<file path="config.mk">
export PLATFORM = asap7
export DESIGN_NAME = mips_control_signal_register_scoreboard
export DESIGN_NICKNAME = d
export VERILOG_FILES = /design/src/rtl/mips_control_signal_register_scoreboard.sv
export SDC_FILE = /design/constraint.sdc
export NUM_CORES = 1
export LEC_CHECK = 0
export BUFFER_PORTS_ARGS = -buffer_cell BUFx2_ASAP7_75t_R
export CAP_MARGIN = 20
export CELL_PAD_IN_SITES_DETAIL_PLACEMENT = 2
export CELL_PAD_IN_SITES_GLOBAL_PLACEMENT = 2
export CORE_UTILIZATION = 35
export CORNER = BC
export DETAILED_ROUTE_END_ITERATION = 16
export PLACE_DENSITY = 0.87
export SETUP_SLACK_MARGIN = 30.0
export SYNTH_ARGS = -nofsm -noshare
export SYNTH_HDL_FRONTEND = slang
export SYNTH_SLANG_ARGS = --single-unit
</file>
<file path="constraint.sdc">
# times in ps, capacitances in fF
create_clock -name clock -period 430 [get_ports clock]
set_input_delay 21.5 -clock clock [delete_from_list [all_inputs] [get_ports clock]]
set_output_delay 21.5 -clock clock [all_outputs]
set_load 1 [all_outputs]
</file>
<file path="src/rtl/mips_control_signal_register_scoreboard.sv">
// Decode-stage register control: address/enable decode, in-flight write scoreboard,
// bypass selects and stall. Optional: MIPS_CONTROL_SIGNAL_REGISTER_SCOREBOARD_FORWARD_EN.
module mips_control_signal_register_scoreboard #(
    parameter  int unsigned ADDR_WIDTH     = 5,
    parameter  int unsigned DEPTH          = 3,
    parameter  int unsigned LOAD_READY_STG = 1,
    localparam int unsigned SEL_WIDTH      = $clog2(DEPTH + 1)
) (
    input  logic                  clock,
    input  logic                  reset,
    input  logic                  advance,
    input  logic                  issue_valid,
    input  logic                  is_func,
    input  logic                  cat_shift_reg,
    input  logic                  cat_link,
    input  logic                  cat_load,
    input  logic                  cat_store,
    input  logic                  cat_branch,
    input  logic                  cat_jump,
    input  logic                  port1_used,
    input  logic                  port2_used,
    input  logic [ADDR_WIDTH-1:0] rs,
    input  logic [ADDR_WIDTH-1:0] rt,
    input  logic [ADDR_WIDTH-1:0] rd,
    output logic [ADDR_WIDTH-1:0] port1_addr,
    output logic [ADDR_WIDTH-1:0] port2_addr,
    output logic [ADDR_WIDTH-1:0] write_addr,
    output logic                  write_enable,
    output logic                  write_data_mem,
    output logic [SEL_WIDTH-1:0]  fwd1_sel,
    output logic [SEL_WIDTH-1:0]  fwd2_sel,
    output logic                  stall
);

`ifdef MIPS_CONTROL_SIGNAL_REGISTER_SCOREBOARD_FORWARD_EN
    localparam bit fwd_en = 1'b1;
`else
    localparam bit fwd_en = 1'b0;
`endif

    logic [DEPTH-1:0]      ent_valid;
    logic [DEPTH-1:0]      ent_load;
    logic [ADDR_WIDTH-1:0] ent_addr [DEPTH];

    logic                  hit1, hit2;
    logic                  haz1, haz2;
    logic [SEL_WIDTH-1:0]  sel1, sel2;

    always_comb begin
        port1_addr = cat_shift_reg ? rt : rs;
        port2_addr = rt;
        if (cat_link) begin
            write_addr = '1;
        end else if (is_func) begin
            write_addr = rd;
        end else begin
            write_addr = rt;
        end
        write_enable   = issue_valid && !(cat_jump || cat_branch || cat_store) &&
                         (write_addr != '0);
        write_data_mem = cat_load;
    end

    // Youngest match wins: scan from stage 0 and latch only the first hit.
    // Without forwarding any hit is a hazard until the writer retires.
    always_comb begin
        hit1 = 1'b0;
        hit2 = 1'b0;
        haz1 = 1'b0;
        haz2 = 1'b0;
        sel1 = '0;
        sel2 = '0;
        for (int unsigned k = 0; k < DEPTH; k++) begin
            if (!hit1 && port1_used && ent_valid[k] && (ent_addr[k] == port1_addr) &&
                (port1_addr != '0)) begin
                hit1 = 1'b1;
                sel1 = SEL_WIDTH'(k + 1);
                haz1 = fwd_en ? (ent_load[k] && (k < LOAD_READY_STG)) : 1'b1;
            end
            if (!hit2 && port2_used && ent_valid[k] && (ent_addr[k] == port2_addr) &&
                (port2_addr != '0)) begin
                hit2 = 1'b1;
                sel2 = SEL_WIDTH'(k + 1);
                haz2 = fwd_en ? (ent_load[k] && (k < LOAD_READY_STG)) : 1'b1;
            end
        end
    end

    always_comb begin
        stall    = issue_valid && (haz1 || haz2);
        fwd1_sel = (fwd_en && hit1 && !stall) ? sel1 : '0;
        fwd2_sel = (fwd_en && hit2 && !stall) ? sel2 : '0;
    end

    always_ff @(posedge clock or posedge reset) begin
        if (reset) begin
            ent_valid <= '0;
            ent_load  <= '0;
            for (int unsigned k = 0; k < DEPTH; k++) begin
                ent_addr[k] <= '0;
            end
        end else if (advance) begin
            for (int unsigned k = 1; k < DEPTH; k++) begin
                ent_valid[k] <= ent_valid[k-1];
                ent_load[k]  <= ent_load[k-1];
                ent_addr[k]  <= ent_addr[k-1];
            end
            ent_valid[0] <= write_enable && !stall;
            ent_load[0]  <= cat_load;
            ent_addr[0]  <= write_addr;
        end
    end

endmodule

</file>
<file path="asap7_excerpts/config.mk">
# From asap7/config.mk (excerpt)
# A value set with ?= is a default, which the design's own settings replace.
export DONT_USE_CELLS          = *x1p*_ASAP7* *xp*_ASAP7*
export DONT_USE_CELLS          += SDF* ICG*
export IO_PLACER_H             ?= M4
export IO_PLACER_V             ?= M5
export PLACE_DENSITY ?= 0.60
export MIN_ROUTING_LAYER       ?= M2
export MIN_CLK_ROUTING_LAYER   ?= M4
export MAX_ROUTING_LAYER       ?= M7
</file>
<file path="asap7_excerpts/tech.lef">
# From asap7/lef/asap7_tech_1x_201209.lef (excerpt)
LAYER M2
  TYPE ROUTING ;
  DIRECTION HORIZONTAL ;
  WIDTH 0.018 ;
  PITCH 0.045 0.036 ;
END M2
LAYER M3
  TYPE ROUTING ;
  DIRECTION VERTICAL ;
  PITCH 0.036 ;
  WIDTH 0.018 ;
END M3
LAYER M4
  TYPE ROUTING ;
  DIRECTION HORIZONTAL ;
  PITCH 0.048 ;
  WIDTH 0.024 ;
END M4
LAYER M5
  TYPE ROUTING ;
  DIRECTION VERTICAL ;
  PITCH 0.048 ;
  WIDTH 0.024 ;
END M5
LAYER M6
  TYPE ROUTING ;
  DIRECTION HORIZONTAL ;
  PITCH 0.064 ;
  WIDTH 0.032 ;
END M6
LAYER M7
  TYPE ROUTING ;
  DIRECTION VERTICAL ;
  PITCH 0.064 ;
  WIDTH 0.032 ;
  TYPE ROUTING ;
  DIRECTION VERTICAL ;
END M7
# From asap7/lef/asap7sc7p5t_28_R_1x_220121a.lef (excerpt)
SITE asap7sc7p5t
  CLASS CORE ;
  SIZE 0.054 BY 0.270 ;
END asap7sc7p5t
</file>
<file path="asap7_excerpts/setRC.tcl">
# From asap7/setRC.tcl (excerpt)
# Resistance in kohm and capacitance in fF, per um of wire. Final timing uses extracted values instead.
set_layer_rc -layer M2 -resistance 4.62311E-02 -capacitance 1.84542E-01
set_layer_rc -layer M3 -resistance 3.63251E-02 -capacitance 1.53955E-01
set_layer_rc -layer M4 -resistance 2.03083E-02 -capacitance 1.89434E-01
set_layer_rc -layer M5 -resistance 1.93005E-02 -capacitance 1.71593E-01
set_layer_rc -layer M6 -resistance 1.18619E-02 -capacitance 1.76146E-01
set_layer_rc -layer M7 -resistance 1.25311E-02 -capacitance 1.47030E-01
set_wire_rc -signal -resistance 3.23151E-02 -capacitance 1.73323E-01
set_wire_rc -clock -resistance 5.13971E-02 -capacitance 1.44549E-01
</file>
<file path="asap7_excerpts/cells.lib">
/* An excerpt, not the whole library; the values are those that the flow read. Cells: for some kinds
   of gate, the type with the most total area after synthesis of run 1. It also covers part of the
   worst setup path after layout of run 1. Some of that path's arcs have their delay table, in full.
   Where several tables fit an arc's edges, the slowest sets its delay; tables that set no delay on
   this path are left out. The other tables are samples, cut to their first index points. Units and
   nominal conditions, the same in each file, are given once. Everything else is left out. */
/* asap7/lib/NLDM/asap7sc7p5t_AO_RVT_FF_nldm_211120.lib.gz */
library (asap7sc7p5t_AO_RVT_FF_nldm_211120) {
  delay_model : table_lookup;
  capacitive_load_unit (1,ff);
  leakage_power_unit : "1pW";
  time_unit : "1ps";
  voltage_unit : "1V";
  input_threshold_pct_fall : 50;
  input_threshold_pct_rise : 50;
  nom_temperature : 0;
  nom_voltage : 0.77;
  output_threshold_pct_fall : 50;
  output_threshold_pct_rise : 50;
  slew_lower_threshold_pct_fall : 10;
  slew_lower_threshold_pct_rise : 10;
  slew_upper_threshold_pct_fall : 90;
  slew_upper_threshold_pct_rise : 90;
  operating_conditions (PVT_0P77V_0C) {
    process : 1;
    temperature : 0;
    voltage : 0.77;
  }
  lu_table_template (delay_template_7x7_x1) {
    variable_1 : input_net_transition;
    variable_2 : total_output_net_capacitance;
  }
  cell (AOI221x1_ASAP7_75t_R) {
    area : 0.20412;
    pin (Y) {
      direction : output;
      function : "(!A1 * !B1 * !C) + (!A1 * !B2 * !C) + (!A2 * !B1 * !C) + (!A2 * !B2 * !C)";
      max_capacitance : 46.08;
      timing () {
        related_pin : "A1";
        timing_sense : negative_unate;
        timing_type : combinational;
        when : "(A2 * !B1 * !B2 * !C)";
        cell_fall (delay_template_7x7_x1) {
          index_1 ("5, 10, 20, 40, 80, 160, 320");
          index_2 ("0.72, 1.44, 2.88, 5.76, 11.52, 23.04, 46.08");
          values ( \
            "12.5328, 15.6376, 21.6136, 33.2937, 56.4213, 102.402, 194.267", \
            "13.8651, 16.9801, 22.9439, 34.6932, 57.7887, 103.756, 195.588", \
            "16.8595, 19.87, 26.0233, 37.6974, 60.6706, 106.686, 198.554", \
            "21.8026, 25.5347, 31.8912, 43.6913, 66.817, 112.575, 204.468", \
            "28.4452, 33.286, 41.6383, 55.737, 79.2875, 125.534, 217.021", \
            "37.6504, 43.5941, 54.6151, 72.4931, 102.562, 150.865, 242.074", \
            "51.1755, 58.7341, 72.3962, 95.052, 133.724, 195.108, 292.92" \
          );
        }
      }
    }
    pin (A1) {
      direction : input;
      capacitance : 0.975663;
    }
    pin (A2) {
      direction : input;
      capacitance : 0.929709;
    }
    pin (B1) {
      direction : input;
      capacitance : 0.978058;
    }
    pin (B2) {
      direction : input;
      capacitance : 0.937198;
    }
    pin (C) {
      direction : input;
      capacitance : 0.953341;
    }
  }
}
/* asap7/lib/NLDM/asap7sc7p5t_OA_RVT_FF_nldm_211120.lib.gz */
library (asap7sc7p5t_OA_RVT_FF_nldm_211120) {
  cell (OA21x2_ASAP7_75t_R) {
    area : 0.10206;
    leakage_power () {
      value : 118.393;
    }
    pin (Y) {
      direction : output;
      function : "(A1 * B) + (A2 * B)";
      max_capacitance : 92.16;
    }
    pin (A1) {
      direction : input;
      capacitance : 0.618357;
    }
    pin (A2) {
      direction : input;
      capacitance : 0.64849;
    }
    pin (B) {
      direction : input;
      capacitance : 0.636321;
    }
  }
}
/* asap7/lib/NLDM/asap7sc7p5t_SIMPLE_RVT_FF_nldm_211120.lib.gz */
library (asap7sc7p5t_SIMPLE_RVT_FF_nldm_250407) {
  lu_table_template (delay_template_7x7) {
    variable_1 : input_net_transition;
    variable_2 : total_output_net_capacitance;
  }
  cell (AND3x1_ASAP7_75t_R) {
    area : 0.08748;
    pin (Y) {
      direction : output;
      function : "(A * B * C)";
      max_capacitance : 46.08;
      timing () {
        related_pin : "C";
        timing_sense : positive_unate;
        timing_type : combinational;
        cell_fall (delay_template_7x7) {
          index_1 ("5, 10, 20, 40, 80, 160, 320");
          index_2 ("0.72, 1.44, 2.88, 5.76, 11.52, 23.04, 46.08");
          values ( \
            "11.4215, 13.3751, 16.9057, 23.6723, 37.0274, 63.6743, 116.904", \
            "13.1027, 15.0537, 18.5917, 25.3606, 38.7264, 65.3638, 118.613", \
            "15.9746, 17.9579, 21.5274, 28.2997, 41.6746, 68.3109, 121.508", \
            "20.0091, 22.0642, 25.6933, 32.5355, 45.9396, 72.5796, 125.792", \
            "25.5281, 27.711, 31.4229, 38.2771, 51.6962, 78.3985, 131.616", \
            "33.1798, 35.5966, 39.5165, 46.4319, 59.8208, 86.5019, 139.816", \
            "44.1841, 46.9954, 51.2825, 58.402, 71.8316, 98.5371, 151.861" \
          );
        }
      }
    }
    pin (A) {
      direction : input;
      capacitance : 0.653322;
    }
    pin (B) {
      direction : input;
      capacitance : 0.612447;
    }
    pin (C) {
      direction : input;
      capacitance : 0.645417;
    }
  }
  cell (XNOR2x2_ASAP7_75t_R) {
    area : 0.16038;
    cell_leakage_power : 154.365;
    leakage_power () {
      value : 154.365;
    }
    pin (Y) {
      direction : output;
      function : "(A * B) + (!A * !B)";
      max_capacitance : 92.16;
    }
    pin (A) {
      direction : input;
      capacitance : 1.08224;
    }
    pin (B) {
      direction : input;
      capacitance : 1.01434;
    }
  }
}
/* asap7/lib/NLDM/asap7sc7p5t_SEQ_RVT_FF_nldm_220123.lib */
library (asap7sc7p5t_SEQ_RVT_FF_nldm_220123) {
  power_lut_template (passive_power_template_7x1) {
    variable_1 : input_transition_time;
  }
  cell (DFFASRHQNx1_ASAP7_75t_R) {
    area : 0.37908;
    leakage_power () {
      value : 190.671;
    }
    pin (QN) {
      direction : output;
      function : "IQN";
      max_capacitance : 46.08;
    }
    pin (CLK) {
      direction : input;
      capacitance : 0.503152;
      internal_power () {
        when : "(!D * !RESETN * !SETN * !QN)";
        rise_power (passive_power_template_7x1) {
          index_1 ("5, 10");
          values ( \
            "0.3345, 0.32966" \
          );
        }
      }
    }
    pin (D) {
      direction : input;
      capacitance : 0.623429;
    }
    pin (RESETN) {
      direction : input;
      capacitance : 0.802909;
    }
    pin (SETN) {
      direction : input;
      capacitance : 1.16446;
    }
    ff (IQN,IQNN) {
      clear : "!SETN";
      clocked_on : "CLK";
      next_state : "!D";
      preset : "!RESETN";
    }
  }
}
</file>
* The excerpt's cells in the synthesized netlist of run 1
** Cells by type
- DFFASRHQNx1 :: count 18, total area 6.823 µm²
- XNOR2x2 :: count 14, total area 2.245 µm²
- OA21x2 :: count 20, total area 2.041 µm²
- AOI221x1 :: count 1, total area 0.204 µm²
- AND3x1 :: count 2, total area 0.175 µm²
- other types (22) :: count 125, total area 10.935 µm²
- all cells :: count 180, total area 22.424 µm²

* Worst setup path after layout of run 1, arc by arc
Loads are pin plus wire capacitance. Wire resistance can move a delay away from a plain table lookup.
** Launch
- Kind :: reg2out
- Launch clock arrival :: 34.7 ps
** Arc by arc
- DFFASRHQNx1 :: timing arc CLK to QN, edge in and out rise to fall, input wire delay 0.0 ps, slew at the input 25.3 ps, fanout 3, load capacitance 2.74 fF, cell delay 51.5 ps
- INVx1 :: timing arc A to Y, edge in and out fall to rise, input wire delay 0.1 ps, slew at the input 26.4 ps, fanout 3, load capacitance 3.33 fF, cell delay 19.0 ps
- AOI221x1 :: timing arc A1 to Y, edge in and out rise to fall, input wire delay 0.2 ps, slew at the input 25.8 ps, fanout 1, load capacitance 0.55 fF, cell delay 17.5 ps
- OA211x2 :: timing arc C to Y, edge in and out fall to fall, input wire delay 0.0 ps, slew at the input 20.4 ps, fanout 1, load capacitance 0.91 fF, cell delay 31.0 ps
- AND3x1 :: timing arc C to Y, edge in and out fall to fall, input wire delay 0.1 ps, slew at the input 9.7 ps, fanout 1, load capacitance 0.87 fF, cell delay 13.4 ps
- OR3x1 :: timing arc A to Y, edge in and out fall to fall, input wire delay 0.1 ps, slew at the input 6.9 ps, fanout 1, load capacitance 0.93 fF, cell delay 19.2 ps
- AO221x1 :: timing arc B1 to Y, edge in and out fall to fall, input wire delay 0.1 ps, slew at the input 9.5 ps, fanout 2, load capacitance 2.12 fF, cell delay 24.5 ps
- BUFx2 :: timing arc A to Y, edge in and out fall to fall, input wire delay 0.3 ps, slew at the input 16.1 ps, fanout 1, load capacitance 1.20 fF, cell delay 16.5 ps
** End of the path
- Arrival time :: 228.4 ps
- Data required time :: 408.5 ps
- Path slack :: 180.1 ps

==> metrics.cfg, run 1 <==
[sta]
setup_violations = 0
skew_ps = 3.05
hold_viol = 0
max_slew.worst_pin.slew_ps = 124
relSlewSlack_pct = 61.2
fmax_mhz = 4000
slew_violations = 0
rsz0062_at_grt = false
min_period_ps = 250
fin_setup_tns_ps = 0
fin_crit_sh_pct = 58.1

[pwr]
p_sw_w = 0.0000616
pwr-share-comb_pct = 40.7
ir_drop_uv = 1240
p_int_w = 0.000127
pwr-share-seq_pct = 37.3
p_leak_nw = 15.1
powerDensity_nw_per_um2 = 7070
switching_share_pct = 32.7
clkPwrFrac_pct = 22.0
power.total_w = 0.000188

[yosys]
synth.top_cell.area_share_pct = 30.4
synthesis.area_um2 = 22.4
yosysMostFrequentCell = INVx1
ys.flop_type = DFFASRHQNx1
netlist_top_cells_count = INVx1, NAND2x1, OA21x2, DFFASRHQNx1, BUFx2
synth_cell_types = 27
synth.area.top_cells = DFFASRHQNx1, XNOR2x2, OA21x2
synth_cells = 180
syn_avg_cell_area_um2 = 0.125
synth-seq-cells = 18
yosysSeqAreaShare_pct = 30.4
yosys_warnings = 1
async_flop_share_pct = 100
yosysTopAreaCell = DFFASRHQNx1

[floorplanning]
io_pins = 50
dieHeight_um = 10.0
num_rows = 29
fp.coreArea_um2 = 62.2
die_width_um = 10.0
fp.dieArea_um2 = 100
start_util_pct = 36.1

[place]
gp_congestion = 0.533
portBuffers = 43
place_hpwl_um = 451

[worst_setup_path]
critPathKind = flip-flop to primary output
critPathCaptureType = primary output
rrSetupSlack_ps = 230
cp-start-kind = flip-flop
crit_path_top_delay_cell = DFFASRHQNx1
r2r_end = ent_valid[0]
arrival_ps = 228
worst-path-max-fanout = 3
slowest_delay_ps = 52
critPathRequiredTime_ps = 409
r2r_cells = 7
r2r_start = ent_addr[12]
path_cells = INVx1 -> AOI221x1 -> OA211x2 -> AND3x1 -> OR3x1 -> AO221x1 -> BUFx2

[cells_and_area]
drive_above_1_share_pct = 46.9
antenna-diode-count = 0
fin_nets = 255
area_growth_pct = 18.9

[detailed_routing]
detail_route.wirelength_um = 551
viasPerCell = 5.95
drt-pass1-iter-count = 2
postRouteAntennaNets = 0
drt_iter0_markers = 12
wl_per_cell_um = 1.94
remaining_drc_errors = 0
vias = 1689

[clock_tree]
cts_sinks = 18
cts_resized = 0
cts_setup_buffers = 0
path_clk_slew_ps = 25
cts_tree = done
holdBufCountCts = 0
cts_made_buffers = 3
root_buffer = BUFx2
insertion_delay_ps = 35
htreeDepth = 1
clock_path_buffers = 2

[grt]
grt_use_total_pct = 7.05
grt_pass1_vias = 1663
grt_pass1_wl_um = 862
grt_overflow = 0
grt_max_degree = 37

[job]
max_cap_viol_count = 0

[hold_path]
hold_class = input port to async pin

[outcome]
status = complete, no violations

## power by group through the flow
stage | sequential, W | clock, W | combinational (W)
after global routing | 0.0000708 | 0.0000439 | 0.0000802
final | 0.0000703 | 0.0000414 | 0.0000768
after floorplan | 0.0000710 | 0 | 0.0000655
after global placement | 0.0000719 | 0 | 0.0000761
after detailed placement | 0.0000721 | 0 | 0.0000769
after CTS | 0.0000704 | 0.0000416 | 0.0000771
## how the worst max path moves through the flow
stage	slack [ps]	depth (start not counted)	start	end
3_3_place_gp	211	8	rt[4]	stall
4_1_cts	180	7	ent_addr[12]	stall
2_1_floorplan	235	8	ent_addr[12]	ent_valid[0]
3_5_place_dp	212	8	rt[4]	stall
6_report	180	7	ent_addr[12]	stall
5_1_grt	170	7	ent_addr[12]	stall
## worst max-delay path: cells and delay by family (launching register included)
family	cells	cell delay (ps)
DFF	1	52
and+or+nand+nor	2	33
AOI/OAI and AO/OA	3	73
buffers and inverters	2	35
## routing by layer
metal  global-route usage (%)  wire length (um)
M2                       16.3               233
M3                       13.3               258
M4                       1.93                33
M5                       2.78                26
M6                          0                 0
M7                          0                 0
## flip-flops by register name, indices dropped and copies added (netlist names)
signal	cells
ent_valid	3
ent_addr	15
## metrics by stage
step	utilization, %	cell area [um2]	worst slack [ps]	cells	hold slack, ps
after floorplan	-	23.3	235	200	31.5
after global placement	42.3	26.3	211	280	43.0
after detailed placement	42.3	26.3	212	280	43.0
after CTS	42.9	26.7	180	284	12.2
after global routing	42.9	26.7	170	284	13.2
final	42.9	26.7	180	284	11.1
## kinds of logic after synthesis
family | after synthesis | synth area share, %
AOI/OAI and AO/OA | 39 | 18.9
xor gates and xnor gates | 25 | 17.9
buffers and inverters | 52 | 14.3
DFF | 18 | 30.4
other | 2 | 0.390
and+or+nand+nor | 44 | 18.1
## final cells by class
cell class | instances | area [um2]
repair buffers | 43 | 3.13
flip-flops and latches | 18 | 6.82
multi-input cells | 108 | 12.3
fillers | 422 | 35.5
inverters | 31 | 1.36
well taps | 58 | 1.69
tie cells | 22 | 0.962
clock buffers | 4 | 0.394
## layout by cell type (no fill, tap or decap)
cell type / instances
OR3x1: 1
AND2x2: 5
AO22x1: 1
BUFx8: 1
AND4x1: 6
AO21x1: 6
AOI221x1: 1
OR5x1: 2
OA211x2: 8
XNOR2x2: 14
NOR2x1: 2
AND3x2: 1
OAI22x1: 1
AND3x1: 2
NAND2x1: 23
DFFASRHQNx1: 18
XOR2x2: 11
OR4x1: 1
INVx1: 31
TIEHIx1: 18
AO221x1: 1
TIELOx1: 4
AOI21x1: 1
BUFx2: 46
AND5x1: 1
OA21x2: 20
Note: power is estimated with default switching activity, not from simulation.
==> inputs of run 2 (changes only) <==
Settings changed: CORE_UTILIZATION 35 to 30, PLACE_DENSITY 0.87 to 0.8.
Clock period 430 ps to 210 ps, I/O delays scaled along.
==> metrics.cfg, run 2 (synthesis gave the netlist of run 1 again) <==
[cells_and_area]
regMostFlops = ent_addr
nFillCells = 465  ; +10%
final_common_cell = BUFx2
antenna-diode-count = 0  ; unchanged
largest_register_ffs = 15  ; unchanged
reg_top3 = ent_addr (15), ent_valid (3)
area_growth_pct = 23.7
drive_above_1_share_pct = 49.6  ; +2.7 points
fin_nets = 265  ; +3.9%
fin_util_pct = 38.6  ; -4.3 points
layout_common_cells = BUFx2, INVx1, NAND2x1

[job]
max_cap_viol_count = 0  ; unchanged

[worst_setup_path]
r2r_cells = 8  ; +1
crit_cells = 7  ; unchanged
startpoint = ent_addr[12]
worst-path-max-fanout = 3  ; unchanged
critPathTopFamily = compound AO/OA/AOI/OAI gates
path_buf_inv = 2  ; unchanged
slowest_delay_ps = 52  ; about the same
arrival_ps = 208  ; -20 ps
critPathCaptureType = primary output
path_cells = INVx2 -> AOI221x1 -> OA211x2 -> AND3x1 -> OR3x1 -> AO221x1 -> BUFx3
critPathKind = flip-flop to primary output
cp-start-kind = flip-flop
r2r_start = ent_addr[12]
critPathCapture = stall
rrSetupSlack_ps = 15  ; -215 ps
crit_path_top_delay_cell = DFFASRHQNx1
r2r_end = ent_valid[0]
critPathRequiredTime_ps = 200  ; -209 ps

[clock_tree]
root_buffer = BUFx2
cts_made_buffers = 3  ; unchanged
insertion_delay_ps = 34  ; about the same
clock_path_buffers = 2  ; unchanged
cts_tree = done
cts_sinks = 18  ; unchanged
htreeDepth = 1  ; unchanged
path_clk_slew_ps = 24  ; about the same
holdBufCountCts = 0  ; unchanged

[grt]
gr-usage-m2_pct = 14.4  ; -1.9 points
grt_pass1_wl_um = 869  ; +0.81%
grt_use_total_pct = 6.21  ; -0.84 points
top_usage_layer = M2
use_m3_pct = 11.7  ; -1.6 points
grt_use_m4_pct = 1.91  ; -0.020 points
grt_overflow = 0  ; unchanged
grt_max_degree = 37  ; unchanged
grt_pass1_vias = 1707  ; +2.6%

[sta]
postLayoutSetupSlackWorst_ps = -8.96  ; -189 ps
min_period_ps = 219
setup_violations = 1  ; +1
fmax_mhz = 4570
relSlewSlack_pct = 63.0  ; +1.8 points
rsz0062_at_grt = true
skew_ps = 2.62  ; -0.432 ps
fin_crit_sh_pct = 104
slew_violations = 0  ; unchanged
hold_viol = 0  ; unchanged
max_slew.worst_pin.slew_ps = 118  ; -5.77 ps

[pwr]
powerDensity_nw_per_um2 = 14200  ; +100%
switching_share_pct = 32.1  ; -0.59 points
p_sw_w = 0.000126  ; +110%
pwr-share-seq_pct = 36.1  ; -1.2 points
pwr-share-comb_pct = 42.7  ; +2.0 points
clkPwrFrac_pct = 21.2  ; -0.8 points
p_leak_nw = 16.1  ; +6.3%
p_int_w = 0.000267  ; +110%
ir_drop_uv = 2770  ; +120%

[detailed_routing]
wl_per_cell_um = 1.88  ; -3.3%
detail_route.wirelength_um = 559  ; +1.5%
postRouteAntennaNets = 0  ; unchanged
vias = 1714  ; +1.5%
viasPerCell = 5.75  ; -3.3%
drt_iter0_markers = 21  ; +9
drt-pass1-iter-count = 3  ; +1
remaining_drc_errors = 0  ; unchanged

[place]
portBuffers = 43  ; unchanged
place_hpwl_um = 455  ; +0.86%
dp_worst_setup_slack_ps = 18.8  ; -194 ps
gp_congestion = 0.545  ; +2.3%

[floorplanning]
fp.coreArea_um2 = 71.9  ; +16%
io_pins = 50  ; unchanged
fp.dieArea_um2 = 113  ; +13%
dieHeight_um = 10.6  ; +6.4%
num_rows = 31  ; +6.9%
die_width_um = 10.6  ; +6.4%
start_util_pct = 31.2  ; -4.9 points

[outcome]
status = finished with violations
violations = negative setup slack

[hold_path]
hold_class = input port to async pin

## run 2: cell count changes in the layout (fill, tap and decap cells not counted)
cell / before / now
BUFx3: 0 / 10
BUFx2: 46 / 45
BUFx6f: 0 / 1
INVx1: 31 / 30
INVx2: 0 / 1
## run 2: how the worst min path moves through the flow
stage | start | to | slack [ps] | depth (start not counted)
floorplan | reset | ent_addr[0] | 20 | 1
global placement | cat_load | write_data_mem | 21 | 0
detailed placement | cat_load | write_data_mem | 21 | 0
CTS | reset | ent_addr[9] | 2 | 2
global route | reset | ent_addr[9] | 2 | 2
finish | reset | ent_addr[9] | 0.8 | 2
## run 2: per-stage QoR
step	cells	instance area (um2)	power, W	hold slack [ps]	TNS [ps]
finish	298	27.7	0.000393	0.805	-8.96
global route	298	27.7	0.000409	1.81	-15.6
CTS	298	27.7	0.000396	1.81	-8.13
detailed placement	289	26.8	0.000308	21.0	0
global placement	289	26.8	0.000307	21.0	0
floorplan	200	23.3	0.000280	20.5	0
## run 2: area by class of cell
class	instances	area [um2]	area share (%)
clock buffer	4	0.394	1.42
inverter	31	1.37	4.94
multi-input combinational	108	12.3	44.4
sequential	18	6.82	24.6
tap	62	1.81	6.52
tie	22	0.962	3.47
timing repair buffer	53	4.08	14.7
## run 2: layer usage
layer | vias up | part of all wire [%] | routed length [um]
M1 | 655 | - | -
M7 | - | 0 | 0
M5 | 0 | 4.5 | 25
M6 | 0 | 0 | 0
M2 | 940 | 43 | 239
M3 | 84 | 44 | 246
M4 | 35 | 8.6 | 48
## run 2: power groups by stage
stage | registers, W | logic [W] | clock network, W
floorplan | 0.000145 | 0.000134 | 0
global placement | 0.000146 | 0.000161 | 0
detailed placement | 0.000147 | 0.000162 | 0
CTS | 0.000142 | 0.000169 | 0.0000847
global route | 0.000143 | 0.000176 | 0.0000896
finish | 0.000142 | 0.000168 | 0.0000833
## run 2: repair_timing
action / CTS / global route
cloned: 0 / 0
setup buffers: 5 / 0
resized for setup: 1 / 0
setup endpoints to repair: 2 / 2
pin swaps: 1 / 0
## run 2: worst register-to-register path, stage by stage (launching register included)
cell	delay [ps]
DFFASRHQNx1	52
INVx2	12
AOI221x1	14
OA211x2	28
AND3x1	12
OR3x1	18
AO221x1	23
BUFx3	15
OAI22x1	9
==> inputs of run 3 (changes only) <==
Settings changed: CORE_MARGIN set to 1.2.
==> metrics.cfg, run 3 (synthesis gave the netlist of run 1 again) <==
[floorplanning]
num_rows = 31  ; unchanged
fp.dieArea_um2 = 122  ; +7.7%
fp.coreArea_um2 = 71.9  ; unchanged
die_width_um = 11.0  ; +3.8%
io_pins = 50  ; unchanged
start_util_pct = 31.2  ; unchanged
dieHeight_um = 11.0  ; +3.8%

[sta]
slew_violations = 0  ; unchanged
fmax_mhz = 4500  ; -1.4%
fin_setup_tns_ps = -12.0  ; -3.05 ps
relSlewSlack_pct = 63.0  ; about the same
skew_ps = 3.02  ; +0.401 ps
fin_crit_sh_pct = 106  ; +1.5 points
postLayoutSetupSlackWorst_ps = -12.0  ; -3.05 ps
hold_viol = 1  ; +1
setup_violations = 1  ; unchanged
hold_ws_ps = -0.0967  ; -0.901 ps
max_slew.worst_pin.slew_ps = 118  ; +0.175 ps
min_period_ps = 222  ; +3.05 ps
rsz0062_at_grt = true

[hold_path]
hold_class = input port to async pin

[clock_tree]
cts_tree = done
cts_sinks = 18  ; unchanged
path_clk_slew_ps = 25  ; about the same
insertion_delay_ps = 35  ; about the same
htreeDepth = 1  ; unchanged
clock_path_buffers = 2  ; unchanged
cts_made_buffers = 3  ; unchanged
holdBufCountCts = 0  ; unchanged
root_buffer = BUFx2

[place]
placed_cell_area_um2 = 26.9  ; +0.33%
gp_congestion = 0.569  ; +4.3%
place_hpwl_um = 474  ; +4.1%
portBuffers = 43  ; unchanged
dp_cells = 290  ; +0.35%

[worst_setup_path]
critPathKind = flip-flop to primary output
r2r_cells = 8  ; unchanged
startpoint = ent_addr[12]
r2r_start = ent_addr[12]
r2r_end = ent_valid[0]
rrSetupSlack_ps = 13  ; -2 ps
critPathRequiredTime_ps = 200  ; about the same
worst-path-max-fanout = 3  ; unchanged
arrival_ps = 212  ; +3 ps
critPathCaptureType = primary output
cp-start-kind = flip-flop

[cells_and_area]
stdcell_count = 298  ; unchanged
final_area_um2 = 27.7  ; -0.21%
seq_area_um2 = 6.82  ; unchanged
regMostFlops = ent_addr
layout_common_cells = BUFx2, INVx1, NAND2x1
multiInputGateArea_um2 = 12.3  ; unchanged
largest_register_ffs = 15  ; unchanged
fin_nets = 265  ; unchanged
final_common_cell = BUFx2
drive_above_1_share_pct = 49.6  ; unchanged
nFillCells = 472  ; +1.5%
area_growth_pct = 23.5
reg_top3 = ent_addr (15), ent_valid (3)
antenna-diode-count = 0  ; unchanged

[grt]
grt_pass1_wl_um = 892  ; +2.6%
grt_use_total_pct = 5.92  ; -0.29 points
grt_pass1_vias = 1730  ; +1.3%
grt_max_degree = 37  ; unchanged
grt_overflow = 0  ; unchanged

[detailed_routing]
vias = 1728  ; +0.82%
wl_per_cell_um = 1.97  ; +5.0%
viasPerCell = 5.80  ; +0.82%
remaining_drc_errors = 0  ; unchanged
drt_iter0_markers = 30  ; +43%
drt-pass1-iter-count = 2  ; -1
detail_route.wirelength_um = 587  ; +5.0%
postRouteAntennaNets = 0  ; unchanged

[outcome]
status = finished with violations
violations = negative hold slack, negative setup slack

[pwr]
ir_drop_uv = 2870  ; +3.7%
p_leak_nw = 16.0  ; -0.46%
power.total_w = 0.000393  ; about the same
powerDensity_nw_per_um2 = 14200  ; +0.16%

[job]
max_cap_viol_count = 0  ; unchanged

[run 3: cell types whose count changed in the layout (fill, tap and decap cells not counted)]
| cell | change |
|---|---|
| BUFx3 | +1 |
| BUFx6f | -1 |
[run 3: how the worst max path moves through the flow]
| stage | to | slack, ps |
|---|---|---|
| after floorplan | ent_valid[0] | 19 |
| after global placement | stall | 18 |
| after detailed placement | stall | 18 |
| after CTS | stall | -13 |
| after global routing | stall | -20 |
| final | stall | -12 |
[run 3: what timing repair did]
action / CTS / global route
pin swaps: 2 / 1
setup endpoints to repair: 2 / 2
setup buffers: 3 / 1
gates resized for setup: 1 / 0
[run 3: layer usage]
layer	track usage, %	wire length, um
M2	13.0	241
M3	11.7	274
M4	1.63	41
M5	2.54	31
M6	0	0
M7	0	0
[run 3: critical path, cell delays in order, from the launching register on]
cell	delay, ps
DFFASRHQNx1	53
INVx2	12
AOI221x1	14
OA211x2	28
AND3x1	12
OR3x1	18
AO221x1	24
BUFx3	15
[run 3: power by group]
group / internal, W / leakage, nW / switching [W]
clock: 0.0000408 / 0.283 / 0.0000433
sequential: 0.000129 / 2.23 / 0.0000138
combinational: 0.0000961 / 13.5 / 0.0000702
[run 3: area by class of cell]
type	instances	area share [%]
Inverter	31	4.95
Sequential cell	18	24.6
Multi-Input combinational cell	108	44.4
Timing Repair Buffer	53	14.5
Tie cell	22	3.48
Tap cell	62	6.53
Clock buffer	4	1.42
[run 3: stage by stage]
stage                     worst slack [ps]  util (%)
after floorplan                       19.3         -
after global placement                17.9      37.5
after detailed placement              17.7      37.5
after CTS                            -13.3      38.4
after global routing                 -19.6      38.5
final                                -12.0      38.5
